## config.mk

```make
export PLATFORM = asap7
export DESIGN_NAME = timer_capture
export DESIGN_NICKNAME = d
export VERILOG_FILES = /design/src/rtl/timer_pkg.sv /design/src/rtl/cap_fifo2.sv /design/src/rtl/timer_capture.sv
export SDC_FILE = /design/constraint.sdc
export NUM_CORES = 1
export LEC_CHECK = 0
export BUFFER_PORTS_ARGS = -buffer_cell BUFx4_ASAP7_75t_R
export CAP_MARGIN = 15
export CORE_MARGIN = 0.5
export CORE_UTILIZATION = 40
export CORNER = BC
export DETAILED_ROUTE_END_ITERATION = 8
export PLACE_DENSITY = 0.7
export SKIP_LAST_GASP = 1
export SYNTH_ARGS = -nofsm -noshare
export SYNTH_HDL_FRONTEND = slang
export SYNTH_SLANG_ARGS = --single-unit
```

## constraint.sdc

```tcl
# times in ps, capacitances in fF
create_clock -name clk -period 200 [get_ports clk]
set_input_delay 10 -clock clk [delete_from_list [all_inputs] [get_ports clk]]
set_output_delay 10 -clock clk [all_outputs]
set_load 1 [all_outputs]
```

## src/rtl/timer_pkg.sv

```systemverilog
// Shared timer definitions: edge-select encoding, capture FIFO depth, edge decode helpers.
// No latency: types, constants and pure functions only.
// No flow control.
package timer_pkg;

   typedef enum logic [1:0] {
      EDGE_NONE = 2'b00,
      EDGE_RISE = 2'b01,
      EDGE_FALL = 2'b10,
      EDGE_BOTH = 2'b11
   } edge_sel_t;

   localparam int CAP_FIFO_DEPTH = 2;

   // True when the selection qualifies rising edges of the measured input.
   function automatic logic takes_rise(edge_sel_t s);
      return (s == EDGE_RISE) || (s == EDGE_BOTH);
   endfunction

   // True when the selection qualifies falling edges of the measured input.
   function automatic logic takes_fall(edge_sel_t s);
      return (s == EDGE_FALL) || (s == EDGE_BOTH);
   endfunction

endpackage

```

## src/rtl/cap_fifo2.sv

```systemverilog
// Two-entry FIFO for captured intervals; head is always entry 0 and reads 0 when empty.
// Latency: a push into an empty FIFO is visible at head one cycle later.
// Backpressure: pop on empty is ignored; push on full is dropped unless popped in the same cycle.
module cap_fifo2
   import timer_pkg::*;
#(
   parameter int W = 4
) (
   input  logic         clk,
   input  logic         rst,
   input  logic         push,
   input  logic         pop,
   input  logic [W-1:0] din,
   output logic [W-1:0] head,
   output logic         full,
   output logic         empty
);

   localparam logic [1:0] FULL_CNT = 2'(CAP_FIFO_DEPTH);

   logic [W-1:0] e0;
   logic [W-1:0] e1;
   logic [1:0]   cnt;

   // Entry storage and occupancy; unoccupied slots are kept at zero so head reads 0 when empty.
   always_ff @(posedge clk or posedge rst) begin
      if (rst) begin
         e0  <= '0;
         e1  <= '0;
         cnt <= '0;
      end else begin
         case (cnt)
            2'd0: begin
               // Nothing to pop yet, so a concurrent pop is ignored.
               if (push) begin
                  e0  <= din;
                  cnt <= 2'd1;
               end
            end
            2'd1: begin
               if (push && pop) begin
                  e0 <= din;
               end else if (push) begin
                  e1  <= din;
                  cnt <= 2'd2;
               end else if (pop) begin
                  e0  <= '0;
                  cnt <= 2'd0;
               end
            end
            default: begin
               // Full: a push only lands when the head leaves in the same cycle.
               if (pop) begin
                  e0 <= e1;
                  if (push) begin
                     e1 <= din;
                  end else begin
                     e1  <= '0;
                     cnt <= 2'd1;
                  end
               end
            end
         endcase
      end
   end

   assign head  = e0;
   assign full  = (cnt == FULL_CNT);
   assign empty = (cnt == 2'd0);

endmodule

```

## src/rtl/timer_capture.sv

```systemverilog
// Input capture: measures clk cycles between qualifying edges of async cap_in into a 2-entry FIFO.
// Latency: 3 rising edges from a cap_in change to the captured value appearing at cap_value.
// Backpressure: reader pops with rd_ack; a capture arriving while full is dropped and sets sticky overrun.
module timer_capture
   import timer_pkg::*;
#(
   parameter int BITS = 4
) (
   input  logic            clk,
   input  logic            rst,
   input  logic            enable,
   input  logic [1:0]      edge_sel,
   input  logic            cap_in,
   input  logic            rd_ack,
   input  logic            ovr_clr,
   output logic            cap_valid,
   output logic [BITS-1:0] cap_value,
   output logic            overrun
);

   localparam logic [BITS-1:0] SAT = '1;

   logic            s1;
   logic            s2;
   logic            s3;
   logic [BITS-1:0] elapsed;
   logic            armed;
   edge_sel_t       sel;
   logic            rise;
   logic            fall;
   logic            qe;
   logic            push;
   logic            drop;
   logic            fifo_full;
   logic            fifo_empty;
   logic [BITS-1:0] fifo_head;

   assign sel  = edge_sel_t'(edge_sel);
   assign rise = s2 & ~s3;
   assign fall = ~s2 & s3;
   assign qe   = enable & ((rise & takes_rise(sel)) | (fall & takes_fall(sel)));
   assign push = qe & armed;
   // When full the FIFO is non-empty, so rd_ack is always an accepted pop here.
   assign drop = push & fifo_full & ~rd_ack;

   // Two-flop synchroniser plus a third flop holding the previous synchronised level.
   always_ff @(posedge clk or posedge rst) begin
      if (rst) begin
         s1 <= 1'b0;
         s2 <= 1'b0;
         s3 <= 1'b0;
      end else begin
         s1 <= cap_in;
         s2 <= s1;
         s3 <= s2;
      end
   end

   // Interval counter restarts at 1 on each qualifying edge, saturates instead of wrapping.
   always_ff @(posedge clk or posedge rst) begin
      if (rst) begin
         elapsed <= '0;
         armed   <= 1'b0;
      end else if (!enable) begin
         elapsed <= '0;
         armed   <= 1'b0;
      end else if (qe) begin
         elapsed <= BITS'(1);
         armed   <= 1'b1;
      end else if (elapsed != SAT) begin
         elapsed <= elapsed + 1'b1;
      end
   end

   // Sticky overrun; a new drop outranks a clear in the same cycle.
   always_ff @(posedge clk or posedge rst) begin
      if (rst) begin
         overrun <= 1'b0;
      end else if (drop) begin
         overrun <= 1'b1;
      end else if (ovr_clr) begin
         overrun <= 1'b0;
      end
   end

   cap_fifo2 #(
      .W(BITS)
   ) u_fifo (
      .clk   (clk),
      .rst   (rst),
      .push  (push),
      .pop   (rd_ack),
      .din   (elapsed),
      .head  (fifo_head),
      .full  (fifo_full),
      .empty (fifo_empty)
   );

   assign cap_valid = ~fifo_empty;
   assign cap_value = fifo_head;

endmodule

```

## asap7_excerpts/config.mk

```make
# Excerpt of asap7/config.mk
# A value set with ?= is a default, which the design's own settings replace.
export DONT_USE_CELLS          = *x1p*_ASAP7* *xp*_ASAP7*
export DONT_USE_CELLS          += SDF* ICG*
export PLACE_DENSITY ?= 0.60
export MIN_ROUTING_LAYER       ?= M2
export MIN_CLK_ROUTING_LAYER   ?= M4
export MAX_ROUTING_LAYER       ?= M7
```

## asap7_excerpts/tech.lef

```lef
# Excerpt of asap7/lef/asap7_tech_1x_201209.lef
LAYER M2
  TYPE ROUTING ;
  DIRECTION HORIZONTAL ;
  WIDTH 0.018 ;
  PITCH 0.045 0.036 ;
END M2
LAYER M3
  TYPE ROUTING ;
  DIRECTION VERTICAL ;
  PITCH 0.036 ;
  WIDTH 0.018 ;
END M3
LAYER M4
  TYPE ROUTING ;
  DIRECTION HORIZONTAL ;
  PITCH 0.048 ;
  WIDTH 0.024 ;
END M4
LAYER M5
  TYPE ROUTING ;
  DIRECTION VERTICAL ;
  PITCH 0.048 ;
  WIDTH 0.024 ;
END M5
LAYER M6
  TYPE ROUTING ;
  DIRECTION HORIZONTAL ;
  PITCH 0.064 ;
  WIDTH 0.032 ;
END M6
LAYER M7
  TYPE ROUTING ;
  DIRECTION VERTICAL ;
  PITCH 0.064 ;
  WIDTH 0.032 ;
  TYPE ROUTING ;
  DIRECTION VERTICAL ;
END M7
# Excerpt of asap7/lef/asap7sc7p5t_28_R_1x_220121a.lef
SITE asap7sc7p5t
  CLASS CORE ;
  SIZE 0.054 BY 0.270 ;
END asap7sc7p5t
```

## asap7_excerpts/setRC.tcl

```tcl
# Excerpt of asap7/setRC.tcl
# Resistance in kohm and capacitance in fF, per um of wire. Final timing uses extracted values instead.
set_layer_rc -layer M2 -resistance 4.62311E-02 -capacitance 1.84542E-01
set_layer_rc -layer M3 -resistance 3.63251E-02 -capacitance 1.53955E-01
set_layer_rc -layer M4 -resistance 2.03083E-02 -capacitance 1.89434E-01
set_layer_rc -layer M5 -resistance 1.93005E-02 -capacitance 1.71593E-01
set_layer_rc -layer M6 -resistance 1.18619E-02 -capacitance 1.76146E-01
set_layer_rc -layer M7 -resistance 1.25311E-02 -capacitance 1.47030E-01
set_wire_rc -signal -resistance 3.23151E-02 -capacitance 1.73323E-01
set_wire_rc -clock -resistance 5.13971E-02 -capacitance 1.44549E-01
```

## asap7_excerpts/cells.lib

```liberty
/* An excerpt, not the whole library; the values are those that the flow read. Cells: for some kinds
   of gate, the type with the most total area after synthesis of run 1. It also covers part of the
   worst setup path after layout of run 1. Delay tables are given for some arcs of that path, cut to
   the rows and columns near its slews and loads. Where several tables fit an arc's edges, the
   slowest sets its delay; tables that set no delay on this path are left out. All files have the
   units and conditions of the first. Everything else is left out. */
/* asap7/lib/NLDM/asap7sc7p5t_AO_RVT_FF_nldm_211120.lib.gz */
library (asap7sc7p5t_AO_RVT_FF_nldm_211120) {
  delay_model : table_lookup;
  capacitive_load_unit (1,ff);
  leakage_power_unit : "1pW";
  time_unit : "1ps";
  voltage_unit : "1V";
  input_threshold_pct_fall : 50;
  input_threshold_pct_rise : 50;
  nom_temperature : 0;
  nom_voltage : 0.77;
  output_threshold_pct_fall : 50;
  output_threshold_pct_rise : 50;
  slew_lower_threshold_pct_fall : 10;
  slew_lower_threshold_pct_rise : 10;
  slew_upper_threshold_pct_fall : 90;
  slew_upper_threshold_pct_rise : 90;
  operating_conditions (PVT_0P77V_0C) {
    process : 1;
    temperature : 0;
    voltage : 0.77;
  }
  lu_table_template (delay_template_7x7_x1) {
    variable_1 : input_net_transition;
    variable_2 : total_output_net_capacitance;
  }
  cell (AO22x1_ASAP7_75t_R) {
    area : 0.13122;
    pin (Y) {
      direction : output;
      function : "(A1 * A2) + (B1 * B2)";
      timing () {
        related_pin : "B2";
        timing_sense : positive_unate;
        timing_type : combinational;
        when : "(!A1 * A2 * B1)";
        cell_fall (delay_template_7x7_x1) {
          index_1 ("40, 80, 160");
          index_2 ("1.44, 2.88");
          values ( \
            "28.7921, 32.8667", \
            "35.5845, 39.7483", \
            "45.2581, 49.6322" \
          );
        }
      }
    }
    pin (A1) {
      direction : input;
      capacitance : 0.415121;
      rise_capacitance : 0.415121;
      fall_capacitance : 0.414887;
    }
    pin (A2) {
      direction : input;
      capacitance : 0.451093;
      rise_capacitance : 0.445555;
      fall_capacitance : 0.451093;
    }
    pin (B1) {
      direction : input;
      capacitance : 0.439486;
      rise_capacitance : 0.439486;
      fall_capacitance : 0.434294;
    }
    pin (B2) {
      direction : input;
      capacitance : 0.466129;
      rise_capacitance : 0.466129;
      fall_capacitance : 0.465552;
    }
  }
  cell (AOI21x1_ASAP7_75t_R) {
    area : 0.11664;
    leakage_power () {
      value : 80.7926;
    }
    pin (Y) {
      direction : output;
      function : "(!A1 * !B) + (!A2 * !B)";
    }
    pin (A1) {
      direction : input;
      capacitance : 1.23979;
      rise_capacitance : 1.22328;
      fall_capacitance : 1.23979;
    }
    pin (A2) {
      direction : input;
      capacitance : 1.08977;
      rise_capacitance : 1.08884;
      fall_capacitance : 1.08977;
    }
    pin (B) {
      direction : input;
      capacitance : 1.24162;
      rise_capacitance : 1.24162;
      fall_capacitance : 1.23913;
    }
  }
}
/* asap7/lib/NLDM/asap7sc7p5t_INVBUF_RVT_FF_nldm_220122.lib.gz */
library (asap7sc7p5t_INVBUF_RVT_FF_nldm_211120) {
  cell (INVx1_ASAP7_75t_R) {
    area : 0.04374;
    leakage_power () {
      value : 32.6162;
    }
    pin (Y) {
      direction : output;
      function : "!A";
    }
    pin (A) {
      direction : input;
      capacitance : 0.683716;
      rise_capacitance : 0.683678;
      fall_capacitance : 0.683716;
    }
  }
}
/* asap7/lib/NLDM/asap7sc7p5t_OA_RVT_FF_nldm_211120.lib.gz */
library (asap7sc7p5t_OA_RVT_FF_nldm_211120) {
  lu_table_template (delay_template_7x7_x1) {
    variable_1 : input_net_transition;
    variable_2 : total_output_net_capacitance;
  }
  cell (OA211x2_ASAP7_75t_R) {
    area : 0.11664;
    leakage_power () {
      value : 109.87;
    }
    pin (Y) {
      direction : output;
      function : "(A1 * B * C) + (A2 * B * C)";
    }
    pin (A1) {
      direction : input;
      capacitance : 0.541166;
      rise_capacitance : 0.536639;
      fall_capacitance : 0.541166;
    }
    pin (A2) {
      direction : input;
      capacitance : 0.570419;
      rise_capacitance : 0.570067;
      fall_capacitance : 0.570419;
    }
    pin (B) {
      direction : input;
      capacitance : 0.437017;
      rise_capacitance : 0.437017;
      fall_capacitance : 0.430291;
    }
    pin (C) {
      direction : input;
      capacitance : 0.447261;
      rise_capacitance : 0.447261;
      fall_capacitance : 0.439142;
    }
  }
  cell (OAI22x1_ASAP7_75t_R) {
    area : 0.1458;
    pin (Y) {
      direction : output;
      function : "(!A1 * !A2) + (!B1 * !B2)";
      timing () {
        related_pin : "B1";
        timing_sense : negative_unate;
        timing_type : combinational;
        when : "(A1 * !A2 * !B2)";
        cell_fall (delay_template_7x7_x1) {
          index_1 ("10, 20");
          index_2 ("5.76, 11.52");
          values ( \
            "18.6677, 30.1556", \
            "20.7056, 32.1841" \
          );
        }
      }
    }
    pin (A1) {
      direction : input;
      capacitance : 1.19764;
      rise_capacitance : 1.18129;
      fall_capacitance : 1.19764;
    }
    pin (A2) {
      direction : input;
      capacitance : 1.33519;
      rise_capacitance : 1.33519;
      fall_capacitance : 1.33423;
    }
    pin (B1) {
      direction : input;
      capacitance : 1.10439;
      rise_capacitance : 1.10301;
      fall_capacitance : 1.10439;
    }
    pin (B2) {
      direction : input;
      capacitance : 1.24926;
      rise_capacitance : 1.24926;
      fall_capacitance : 1.23281;
    }
  }
}
/* asap7/lib/NLDM/asap7sc7p5t_SIMPLE_RVT_FF_nldm_211120.lib.gz */
library (asap7sc7p5t_SIMPLE_RVT_FF_nldm_250407) {
  lu_table_template (delay_template_7x7) {
    variable_1 : input_net_transition;
    variable_2 : total_output_net_capacitance;
  }
  cell (NAND2x1_ASAP7_75t_R) {
    area : 0.08748;
    cell_leakage_power : 73.0228;
    leakage_power () {
      value : 73.0228;
    }
    pin (Y) {
      direction : output;
      function : "(!A) + (!B)";
      timing () {
        related_pin : "A";
        timing_sense : negative_unate;
        timing_type : combinational;
        cell_rise (delay_template_7x7) {
          index_1 ("10, 20, 40");
          index_2 ("0.72, 1.44, 2.88");
          values ( \
            "9.39398, 11.4082, 15.3268", \
            "12.2943, 14.6909, 18.764", \
            "16.4925, 19.5726, 24.8797" \
          );
        }
      }
    }
    pin (A) {
      direction : input;
      capacitance : 1.07898;
      rise_capacitance : 1.07898;
      fall_capacitance : 1.04531;
    }
    pin (B) {
      direction : input;
      capacitance : 1.08055;
      rise_capacitance : 1.07894;
      fall_capacitance : 1.08055;
    }
  }
}
/* asap7/lib/NLDM/asap7sc7p5t_SEQ_RVT_FF_nldm_220123.lib */
library (asap7sc7p5t_SEQ_RVT_FF_nldm_220123) {
  lu_table_template (delay_template_7x7) {
    variable_1 : input_net_transition;
    variable_2 : total_output_net_capacitance;
  }
  cell (DFFASRHQNx1_ASAP7_75t_R) {
    area : 0.37908;
    leakage_power () {
      value : 190.671;
    }
    pin (QN) {
      direction : output;
      function : "IQN";
      timing () {
        related_pin : "CLK";
        timing_sense : non_unate;
        timing_type : rising_edge;
        cell_fall (delay_template_7x7) {
          index_1 ("10, 20, 40");
          index_2 ("2.88, 5.76, 11.52");
          values ( \
            "48.2945, 57.9249, 73.4601", \
            "51.0991, 60.73, 76.2625", \
            "55.2367, 64.8754, 80.4174" \
          );
        }
      }
    }
    pin (CLK) {
      direction : input;
      capacitance : 0.503152;
      rise_capacitance : 0.503152;
      fall_capacitance : 0.502958;
    }
    pin (D) {
      direction : input;
      capacitance : 0.623429;
      rise_capacitance : 0.623429;
      fall_capacitance : 0.620511;
    }
    pin (RESETN) {
      direction : input;
      capacitance : 0.802909;
      rise_capacitance : 0.802909;
      fall_capacitance : 0.800303;
    }
    pin (SETN) {
      direction : input;
      capacitance : 1.16446;
      rise_capacitance : 1.16211;
      fall_capacitance : 1.16446;
    }
    ff (IQN,IQNN) {
      clear : "!SETN";
      clocked_on : "CLK";
      next_state : "!D";
      preset : "!RESETN";
    }
  }
}
```

# ---- The excerpt's cells in the synthesized netlist of run 1
# lib_cell count total_area_um2
set synth_cell_usage {}
lappend synth_cell_usage {DFFASRHQNx1 19 7.203}
lappend synth_cell_usage {AOI21x1 8 0.933}
lappend synth_cell_usage {INVx1 19 0.831}
lappend synth_cell_usage {NAND2x1 7 0.612}
lappend synth_cell_usage {OA211x2 5 0.583}
lappend synth_cell_usage {AO22x1 2 0.262}
lappend synth_cell_usage {OAI22x1 1 0.146}
lappend synth_cell_usage {{types not in the excerpt (22)} 43 4.476}
lappend synth_cell_usage {{all cells} 104 15.047}

# ---- Worst setup path after layout of run 1, arc by arc
# Loads are pin plus wire capacitance. Wire resistance can move a delay away from a plain table lookup.
dict set report layout_launch {
  kind {reg2reg}
  launch_clock_arrival_ps 34.1
}
# lib_cell arc edges wire_delay_in_ps input_transition_ps output_load_fF cell_delay_ps
set layout_arcs {}
lappend layout_arcs {DFFASRHQNx1 {CLK -> QN} {rise -> fall} 0.0 24.9 3.29 53.4}
lappend layout_arcs {NAND2x1 {A -> Y} {fall -> rise} 0.2 29.5 1.20 16.1}
lappend layout_arcs {OAI22x1 {B1 -> Y} {rise -> fall} 0.1 17.1 9.15 25.7}
lappend layout_arcs {AO22x1 {B2 -> Y} {fall -> fall} 2.6 51.8 2.04 32.5}
lappend layout_arcs {OA211x2 {B -> Y} {fall -> fall} 0.1 15.6 1.31 28.6}
lappend layout_arcs {AOI21x1 {B -> Y} {fall -> rise} 0.1 10.7 0.69 9.1}
dict set report layout_capture {
  t_arrival_ps 202.7
  required_ps 221.4
  setup_slack_ps 18.8
}

==> qor.csv, run 1 <==
stage;metric;value;unit
outcome;run status;complete, no violations;
layout;Final nets;148;
floorplan;Starting Density;41.9;%
floorplan;die width;7.13;um
sta;Final setup viols;0;
yosys;Cell variety after synth;29;
sta;Clock Skew;2.67;ps
yosys;Syn Inst Count;104;
power_and_ir_drop;net switching power;0.0969;mW
sta;period utilisation layout;90.6;%
yosys;Synth top area share;47.9;%
worst_hold_path;Hold EP;s1;
detailed_routing;Final ANT Viol Nets;0;
detailed_routing;WL per Instance;1.34;um
clock_network;number of hold buffers added after CTS;4;
yosys;xor-xnor portion of the synthesized cell area;1.07;%
clock_network;clock buffer depth;2;
sta;Tmin final;181;ps
sta;unrepaired setup endpoints after global routing;no;
detailed_routing;initial DRC count;12;
layout;share of post-route cells with drive strength above 1;29.5;%
floorplan;FP Rows;22;
global_routing;total global routing overflow;0;
worst_setup_path;r2r startpoint;s2;
yosys;YS warnings;1;
clock_network;CTS tree;built;
floorplan;DIE HEIGHT;7.13;um
global_routing;gr usage total;6.79;%
worst_setup_path;Crit Path Max Fanout;10;
worst_setup_path;Crit. End Element;flip-flop;
worst_setup_path;worst r2r path cells;5;
power_and_ir_drop;Pwr Density;17400;nW/um2
power_and_ir_drop;internal power;0.229;mW
sta;Fin. Hold Viols;0;
global_routing;largest net degree at the start of global routing;20;
worst_setup_path;Worst Path Required;221;ps
detailed_routing;Total Routed Length;246;um
placement;number of I/O port buffers;13;
yosys;syn_area_per_cell;0.145;um2
yosys;simple-gate portion of the synthesized area;17.0;%
worst_setup_path;Arr. time, crit path;203;ps
worst_setup_path;Reg2Reg Capture Point;u_fifo.head[3];
clock_network;Clock Sink Count;19;
placement;global placement routability congestion;0.473;
sta;fmax;5520;MHz
clock_network;CTS root buf;BUFx2;
yosys;Area contributors post-synth;DFFASRHQNx1 (48%), AOI21x1 (6.2%), INVx1 (5.5%);
detailed_routing;first drt pass iteration count;2;
power_and_ir_drop;VDD IR max;4370;uV
detailed_routing;DR vias;1077;
sta;setup_tns;0;ps
detailed_routing;vias per inst;5.89;
sta;Worst-Margin Slew;116;ps
power_and_ir_drop;switch share;29.7;%
clock_network;H-tree depth;1;
yosys;synthesized area;15.0;um2
global_routing;vias in the first global route;976;
layout;commonest cells after routing, fill and taps aside;INVx1 (19), DFFASRHQNx1 (19), TIEHIx1 (19);
yosys;Yosys reg bits;19;
worst_hold_path;HP Class;input port to flip-flop;
power_and_ir_drop;clock share of power;30.7;%
clock_network;post_cts resized;0;
yosys;largest family of logic cells by synthesized area;compound AO/OA/AOI/OAI gates;
yosys;post-synthesis compound-gate area fraction;25.0;%
yosys;adder and majority gate portion of the synthesized area;0;%
floorplan;die area;50.9;um2
detailed_routing;DRC errors left;0;
clock_network;post-CTS setup buffers;0;
flow_run;max cap viols;0;
clock_network;Num CTS Buffers;3;
clock_network;Worst-Skew Late Latency;34;ps
sta;WHS;0.967;ps
layout;antenna cells;0;
power_and_ir_drop;Static Leak;9.08;nW
worst_setup_path;WS Path Type;flip-flop to flip-flop;
worst_setup_path;Critical Path Start Type;flip-flop;
power_and_ir_drop;Combinational Power Share;23.7;%
global_routing;first-pass GRT wire length;428;um
layout;Syn-to-layout area delta;24.6;%
sta;Max-Slew Margin vs Limit;63.8;%
worst_setup_path;reg-to-reg setup timing slack;19;ps
worst_hold_path;hold path depth;3;
sta;Max Slew Vio Count;0;
placement;post-DP HPWL;184;um
clock_network;clk slew on worst S/H paths;25;ps
yosys;post-synth top area cell;DFFASRHQNx1;
floorplan;I/O Pins;14;
worst_hold_path;beginning of the worst hold path;cap_in;
yosys;Seq/Total Area, Yosys;47.9;%
floorplan;Core Area;35.9;um2
power_and_ir_drop;Reg power frac;45.6;%
## logic make-up (layout without fill, tap and decap cells)
kind of cell,count (synthesis),count (layout)
xor+xnor,1,1
other cells,1,19
buf+inv,24,41
flops,19,19
compound gates,32,32
simple gates,27,27
## per-stage QoR
stage          total power, mW  instances  area [um2]  worst slack, ps  utilization, %
2_1_floorplan            0.195        122        15.8             33.1               -
3_3_place_gp             0.227        175        18.0             28.3            50.1
3_5_place_dp             0.229        175        18.0             25.0            50.1
4_1_cts                  0.329        183        18.7             21.2            52.2
5_1_grt                  0.337        183        18.7             14.3            52.2
6_report                 0.326        183        18.7             18.8            52.2
## layout make-up
type                       count  area, um2
tap                           44       1.28
inverter                      20      0.889
timing repair buffer          17       1.62
sequential                    19       7.20
fill                         188       17.2
multi-input combinational     60       6.47
clock buffer                   4      0.452
tie                           19      0.831
## how the worst max path moves through the flow
stage                           to  from  cells after the start
global placement    u_fifo.head[0]    s2                      5
global route        u_fifo.head[3]    s2                      5
detailed placement  u_fifo.head[2]    s2                      5
finish              u_fifo.head[3]    s2                      5
CTS                 u_fifo.head[3]    s2                      5
floorplan           u_fifo.head[0]    s2                      5
## routing by layer
layer  vias to the layer above  global-route usage (%)  wire (um)
M4                          16                    1.59         14
M7                           -                       0          0
M5                           0                    2.84          8
M3                          57                    14.0        126
M6                           0                       0          0
M1                         408                       -          -
M2                         596                    14.8         96
## critical path, cell delays in order (launching register included)
cell and delay [ps]:
DFFASRHQNx1 53, NAND2x1 16, OAI22x1 26, AO22x1 32
OA211x2 29, AOI21x1 9
## power by group through the flow
stage | clock [mW] | combinational, mW | sequential [mW]
5_1_grt | 0.105 | 0.0818 | 0.151
3_3_place_gp | 0 | 0.0751 | 0.152
4_1_cts | 0.102 | 0.0777 | 0.149
6_report | 0.100 | 0.0773 | 0.149
2_1_floorplan | 0 | 0.0471 | 0.148
3_5_place_dp | 0 | 0.0759 | 0.153
## synth_stat cells
master	instances
INVx2	1
OA21x2	4
TIEHIx1	1
AO21x1	4
OR3x1	3
AO221x1	1
AND3x1	3
AOI211x1	1
AND2x2	2
DFFASRHQNx1	19
OA211x2	5
OR2x2	4
BUFx6f	1
NAND2x2	1
AO22x1	2
OR4x1	2
AND4x1	3
BUFx4	1
OR3x4	1
OAI22x1	1
AOI21x1	8
INVx1	19
AOI22x1	2
OR3x2	1
BUFx2	1
XNOR2x2	1
AO32x1	4
BUFx4f	1
NAND2x1	7
## registers in the layout (all words and copies together) (netlist names)
name and count:
armed 1, s1 1, s2 1, u_fifo.e1 4, u_fifo.head 4, elapsed 4, u_fifo.cnt 2, overrun 1
s3 1
Power figures use the tool's default switching activity.
==> run 2: changes to the inputs <==
PLACE_DENSITY = 0.72   (was 0.7)
clock period = 165 ps   (was 200 ps; I/O delays follow)
==> run 2 against run 1 <==
The flow now finishes with violations (setup timing). Final cell count rose by 2.7%. Core utilization rose by 0.77 points. Largest power group unchanged. Maximum frequency rose by 6.5%. Clock power fell by 14%.
==> qor.csv, run 2 (synthesis gave the netlist of run 1 again) <==
stage;metric;value;unit
layout;cell area after layout;19.0;um2
clock_network;post_cts resized;0;
clock_network;H-tree depth;1;
detailed_routing;vias per inst;5.76;
floorplan;FP Rows;22;
detailed_routing;Final ANT Viol Nets;0;
worst_setup_path;Arr. time, crit path;193;ps
worst_setup_path;Worst path max stage delay;53;ps
global_routing;largest net degree at the start of global routing;20;
layout;Syn-to-layout area delta;26.4;%
floorplan;die area;50.9;um2
sta;Clock Skew;2.62;ps
power_and_ir_drop;Tot Pwr;0.364;mW
sta;Final WS setup;-5.21;ps
placement;post-DP HPWL;193;um
global_routing;first-pass GRT wire length;438;um
worst_setup_path;Critical Path Start Type;flip-flop;
outcome;run status;complete, but fails checks;
global_routing;vias in the first global route;1001;
flow_run;max cap viols;0;
floorplan;DIE HEIGHT;7.13;um
floorplan;die width;7.13;um
power_and_ir_drop;Reg power frac;49.5;%
sta;Tmin final;170;ps
layout;Filler cells;191;
worst_setup_path;critical path's slowest cell;DFFASRHQNx1;
layout;multi-input logic area;6.49;um2
worst_setup_path;Crit Path Max Fanout;8;
clock_network;clock buffer depth;2;
sta;Worst-Margin Slew;114;ps
placement;global placement routability congestion;0.473;
worst_hold_path;HP Class;input port to flip-flop;
floorplan;I/O Pins;14;
power_and_ir_drop;clock share of power;23.8;%
clock_network;Clock Sink Count;19;
layout;register area;7.20;um2
global_routing;gr usage total;6.93;%
power_and_ir_drop;internal power;0.247;mW
placement;Area after DPL;18.4;um2
clock_network;CTS root buf;BUFx2;
power_and_ir_drop;net switching power;0.117;mW
power_and_ir_drop;Pwr Density;19100;nW/um2
worst_setup_path;Worst Path Required;188;ps
sta;Max Slew Vio Count;0;
clock_network;Worst-Skew Late Latency;34;ps
detailed_routing;DRC errors left;0;
detailed_routing;Total Routed Length;254;um
floorplan;Starting Density;41.9;%
power_and_ir_drop;switch share;32.2;%
power_and_ir_drop;VDD IR max;4990;uV
global_routing;total global routing overflow;0;
detailed_routing;first drt pass iteration count;3;
sta;unrepaired setup endpoints after global routing;yes;
sta;Final setup viols;8;
detailed_routing;WL per Instance;1.35;um
layout;commonest cells after routing, fill and taps aside;INVx1 (19), DFFASRHQNx1 (19), TIEHIx1 (19);
detailed_routing;initial DRC count;14;
power_and_ir_drop;Static Leak;9.47;nW
worst_setup_path;critical-path cell list;NAND2x1 -> OAI22x1 -> AO22x2 -> OA211x2 -> AOI21x1;
sta;Fin. Hold Viols;0;
clock_network;Num CTS Buffers;3;
worst_setup_path;Crit. End Element;flip-flop;
sta;fmax;5880;MHz
layout;Post-Route Utilization;53.0;%
sta;Max-Slew Margin vs Limit;64.5;%
layout;Final nets;153;
layout;antenna cells;0;
worst_setup_path;reg-to-reg setup timing slack;-5;ps
detailed_routing;DR vias;1083;
clock_network;CTS tree;built;
sta;period utilisation layout;103;%
clock_network;clk slew on worst S/H paths;24;ps
power_and_ir_drop;Combinational Power Share;26.7;%
placement;number of I/O port buffers;13;
worst_setup_path;WS Path Type;flip-flop to flip-flop;
outcome;failing checks;setup timing;
layout;share of post-route cells with drive strength above 1;32.6;%
floorplan;Core Area;35.9;um2
run 2: cell count changes in the layout (fill, tap and decap cells not counted):
cell	before	now
AO22x1	2	1
AO22x2	0	1
BUFx12	1	0
BUFx2	7	9
BUFx3	0	4
run 2: critical path: cells and delay by family, from the launching register on:
| kind | cells | cell delay, ps |
|---|---|---|
| AND/OR/NAND/NOR | 1 | 13 |
| flip-flops | 1 | 53 |
| AO/OA/AOI/OAI | 4 | 91 |
run 2: final timing paths:
kind	startpoint	to	cells after the start
worst min register to register	s1	s2	1
worst max-delay path	s2	u_fifo.head[0]	5
worst min-delay path	ovr_clr	overrun	4
max in group asynchronous	rst	u_fifo.e1[2]	2
min in group asynchronous	rst	s2	2
worst max register to register	s2	u_fifo.head[0]	5
run 2: what timing repair did:
action                                  4_1_cts  5_1_grt
setup buffers                                 0        0
endpoints found under the hold margin         6        0
pin swaps                                     7        2
endpoints found under the setup margin        9        9
hold buffers                                  5        0
run 2: layout make-up:
class / instances / area share (%)
Sequential cell: 19 / 37.9
Multi-Input combinational cell: 60 / 34.1
Timing Repair Buffer: 22 / 10.7
Tap cell: 44 / 6.74
Inverter: 20 / 4.67
Tie cell: 19 / 4.37
Clock buffer: 4 / 1.53
run 2: layer usage:
layer	GRT usage, %	wire length, um	vias to the layer above	share of wire [%]
M1	-	-	418	-
M2	15.4	95	602	37
M3	14.6	135	50	53
M4	1.42	15	13	5.9
M5	2.31	7	0	2.8
M6	0	0	0	0
M7	0	0	-	0
run 2: stage by stage:
stage / instances / setup TNS (ps) / setup WS, ps / hold WS (ps)
detailed placement: 179 / -8.94 / -2.16 / 14.6
finish: 188 / -27.0 / -5.21 / 2.57
global route: 188 / -81.6 / -11.1 / 2.37
floorplan: 122 / 0 / 0.993 / -1.72
CTS: 188 / -23.7 / -4.54 / 2.18
global placement: 179 / 0 / 0.394 / 14.5
run 2: power by group through the flow:
stage                     registers [mW]  logic [mW]  clock network [mW]
after floorplan                    0.180      0.0574                   0
after global placement             0.184      0.0932                   0
after detailed placement           0.185      0.0948                   0
after CTS                          0.181      0.0975              0.0876
after global routing               0.182       0.102              0.0915
final                              0.180      0.0971              0.0864
==> run 3: changes to the inputs <==
PLACE_DENSITY = default   (was 0.72)
SYNTH_HIERARCHICAL = 1   (was default)
SYNTH_MINIMUM_KEEP_SIZE = 0   (was default)
==> run 3 against run 2 <==
The run still ends with setup timing unresolved. Maximum frequency decreased by 8.6%. Wire length up 22%. First-iteration DRC count up 93%. Count of clock-buffer cells in the layout unchanged. Via count increased by 16%. Register-to-register slack worse by 16 ps. Global-route usage is 0.47 points higher. Hold slack lost 1.0 ps. Die area up 12%. Critical endpoint is now u_fifo/e1[1].
==> qor.csv, run 3 <==
stage;metric;value;unit
outcome;run status;complete, but fails checks;
outcome;failing checks;setup timing;
yosys;syn_area_per_cell;0.142;um2
layout;Syn-to-layout area delta;26.8;%
placement;pre-CTS setup slack;-18.3;ps
layout;register area;7.20;um2
layout;cell area after layout;21.8;um2
layout;multi-input logic area;7.93;um2
global_routing;largest net degree at the start of global routing;24;
detailed_routing;Final ANT Viol Nets;0;
power_and_ir_drop;Pwr Density;18700;nW/um2
worst_setup_path;Worst Path Required;187;ps
sta;WHS;1.55;ps
sta;Clock Skew;2.51;ps
floorplan;DIE HEIGHT;7.56;um
worst_hold_path;HP Class;input port to asynchronous set/reset pin;
clock_network;Clock Sink Count;19;
sta;period utilisation layout;113;%
worst_setup_path;Critical Path Start Type;flip-flop;
sta;Final WS setup;-21.2;ps
worst_setup_path;Worst path max stage delay;59;ps
yosys;post-synth top area cell;DFFASRHQNx1;
clock_network;CTS root buf;BUFx2;
layout;Filler cells;223;
floorplan;die width;7.56;um
layout;antenna cells;0;
yosys;Area contributors post-synth;DFFASRHQNx1 (42%), NAND2x1 (7.1%), OA211x2 (5.4%);
placement;global placement routability congestion;0.494;
global_routing;vias in the first global route;1240;
worst_setup_path;WS Path Type;flip-flop to flip-flop;
yosys;Seq/Total Area, Yosys;41.8;%
global_routing;gr usage total;7.40;%
floorplan;I/O Pins;14;
floorplan;Core Area;42.0;um2
clock_network;H-tree depth;1;
yosys;Syn Inst Count;121;
worst_setup_path;Crit Path Max Fanout;7;
sta;Max Slew Vio Count;0;
sta;Final setup viols;10;
worst_setup_path;Crit. End Element;flip-flop;
layout;Final nets;176;
detailed_routing;Total Routed Length;310;um
layout;most common cell after layout, fill and taps aside;INVx1;
detailed_routing;DR vias;1260;
yosys;synthesized area;17.2;um2
worst_setup_path;critical path's slowest cell;DFFASRHQNx1;
detailed_routing;vias per inst;5.86;
yosys;async set-reset flop share out of synthesis;100;%
yosys;Synth top area share;41.8;%
sta;unrepaired setup endpoints after global routing;yes;
yosys;most common cell in the synthesized netlist;INVx1;
worst_setup_path;Arr. time, crit path;208;ps
detailed_routing;first drt pass iteration count;2;
sta;Tmin final;186;ps
sta;fmax;5370;MHz
power_and_ir_drop;Static Leak;11.5;nW
floorplan;FP Rows;24;
placement;Area after DPL;20.5;um2
clock_network;clock buffer depth;2;
floorplan;die area;57.2;um2
sta;Worst-Margin Slew;65.0;ps
layout;commonest cells after routing, fill and taps aside;INVx1 (21), DFFASRHQNx1 (19), TIEHIx1 (19);
clock_network;Num CTS Buffers;3;
detailed_routing;DRC errors left;0;
detailed_routing;initial DRC count;27;
global_routing;first-pass GRT wire length;539;um
detailed_routing;WL per Instance;1.44;um
placement;number of I/O port buffers;13;
floorplan;Starting Density;41.0;%
power_and_ir_drop;VDD IR max;3750;uV
yosys;Main synth FF type;DFFASRHQNx1;
global_routing;total global routing overflow;0;
sta;Max-Slew Margin vs Limit;79.7;%
worst_setup_path;critical-path cell list;NAND2x2 -> OAI22x1 -> AND3x1 -> BUFx6f -> AND2x4 -> AO221x1 -> OA211x2;
clock_network;clk slew on worst S/H paths;24;ps
layout;share of post-route cells with drive strength above 1;40.1;%
clock_network;Worst-Skew Late Latency;34;ps
flow_run;max cap viols;0;
sta;Fin. Hold Viols;0;
yosys;top post-synthesis cells by count;INVx1 (21), DFFASRHQNx1 (19), NAND2x1 (14);
yosys;YS warnings;33;
yosys;Yosys reg bits;19;
clock_network;CTS tree;built;
yosys;Cell variety after synth;33;
placement;post-DP HPWL;226;um
## run 3: cell types whose count changed in the layout (fill, tap and decap cells not counted), moves of 4 or more
cell / delta
AOI21x1: -4
BUFx2: +4
OR5x1: +4
NAND2x1: +6
## run 3: worst paths after layout
kind / startpoint / end / slack (ps) / cells after the start
max: s2 / u_fifo/e1[1] / -21 / 7
min: rst / u_fifo/cnt[0] / 2 / 3
max reg2reg: s2 / u_fifo/e1[1] / -21 / 7
min reg2reg: s1 / s2 / 32 / 1
max in group asynchronous: rst / elapsed[1] / 141 / 4
min in group clk: enable / elapsed[2] / 3 / 3
## run 3: per-layer routing
layer / up-vias / routed length (um) / track usage [%]
M7: - / 0 / 0
M6: 0 / 0 / 0
M5: 0 / 7 / 2.36
M4: 12 / 19 / 1.89
M3: 61 / 165 / 15.6
M2: 702 / 118 / 16.0
M1: 485 / - / -
## run 3: final cells by class
class | instances | share of cell area (%)
Clock buffer | 4 | 1.34
Inverter | 25 | 5.61
Multi-Input combinational cell | 69 | 36.3
Sequential cell | 19 | 33.0
Tap cell | 48 | 6.41
Tie cell | 19 | 3.81
Timing Repair Buffer | 31 | 13.5
## run 3: what timing repair did
item / in CTS / in global routing
gates resized for setup: 2 / 0
hold buffers: 8 / 0
endpoints found under the setup margin: 10 / 11
setup buffers: 2 / 1
endpoints found under the hold margin: 26 / 0
pin swaps: 4 / 1
cloned: 0 / 1
## run 3: critical path, delay by kind of cell (launching register included)
family                 cells  cell delay, ps
and+or+nand+nor            3              48
AOI/OAI and AO/OA          3              48
DFF                        1              59
buffers and inverters      1              17
## run 3: power by group
| group | switching [mW] | leakage [nW] | internal [mW] |
|---|---|---|---|
| Combinational | 0.0592 | 9.27 | 0.0822 |
| Sequential | 0.0185 | 2.08 | 0.162 |
| Clock | 0.0540 | 0.174 | 0.0325 |
## run 3: cells by family after synthesis
kind of cell	synth area share, %
AO/OA/AOI/OAI	22.5
XOR/XNOR	0.931
buffers and inverters	12.3
flip-flops	41.8
other	0.508
AND/OR/NAND/NOR	21.9
## run 3: stage by stage
stage,TNS [ps],cells,utilization [%],power (mW)
detailed placement,-153,199,48.8,0.320
CTS,-178,213,51.6,0.410
floorplan,-132,138,-,0.275
global placement,-121,199,48.8,0.318
finish,-181,215,52.0,0.409
global route,-244,215,52.0,0.425
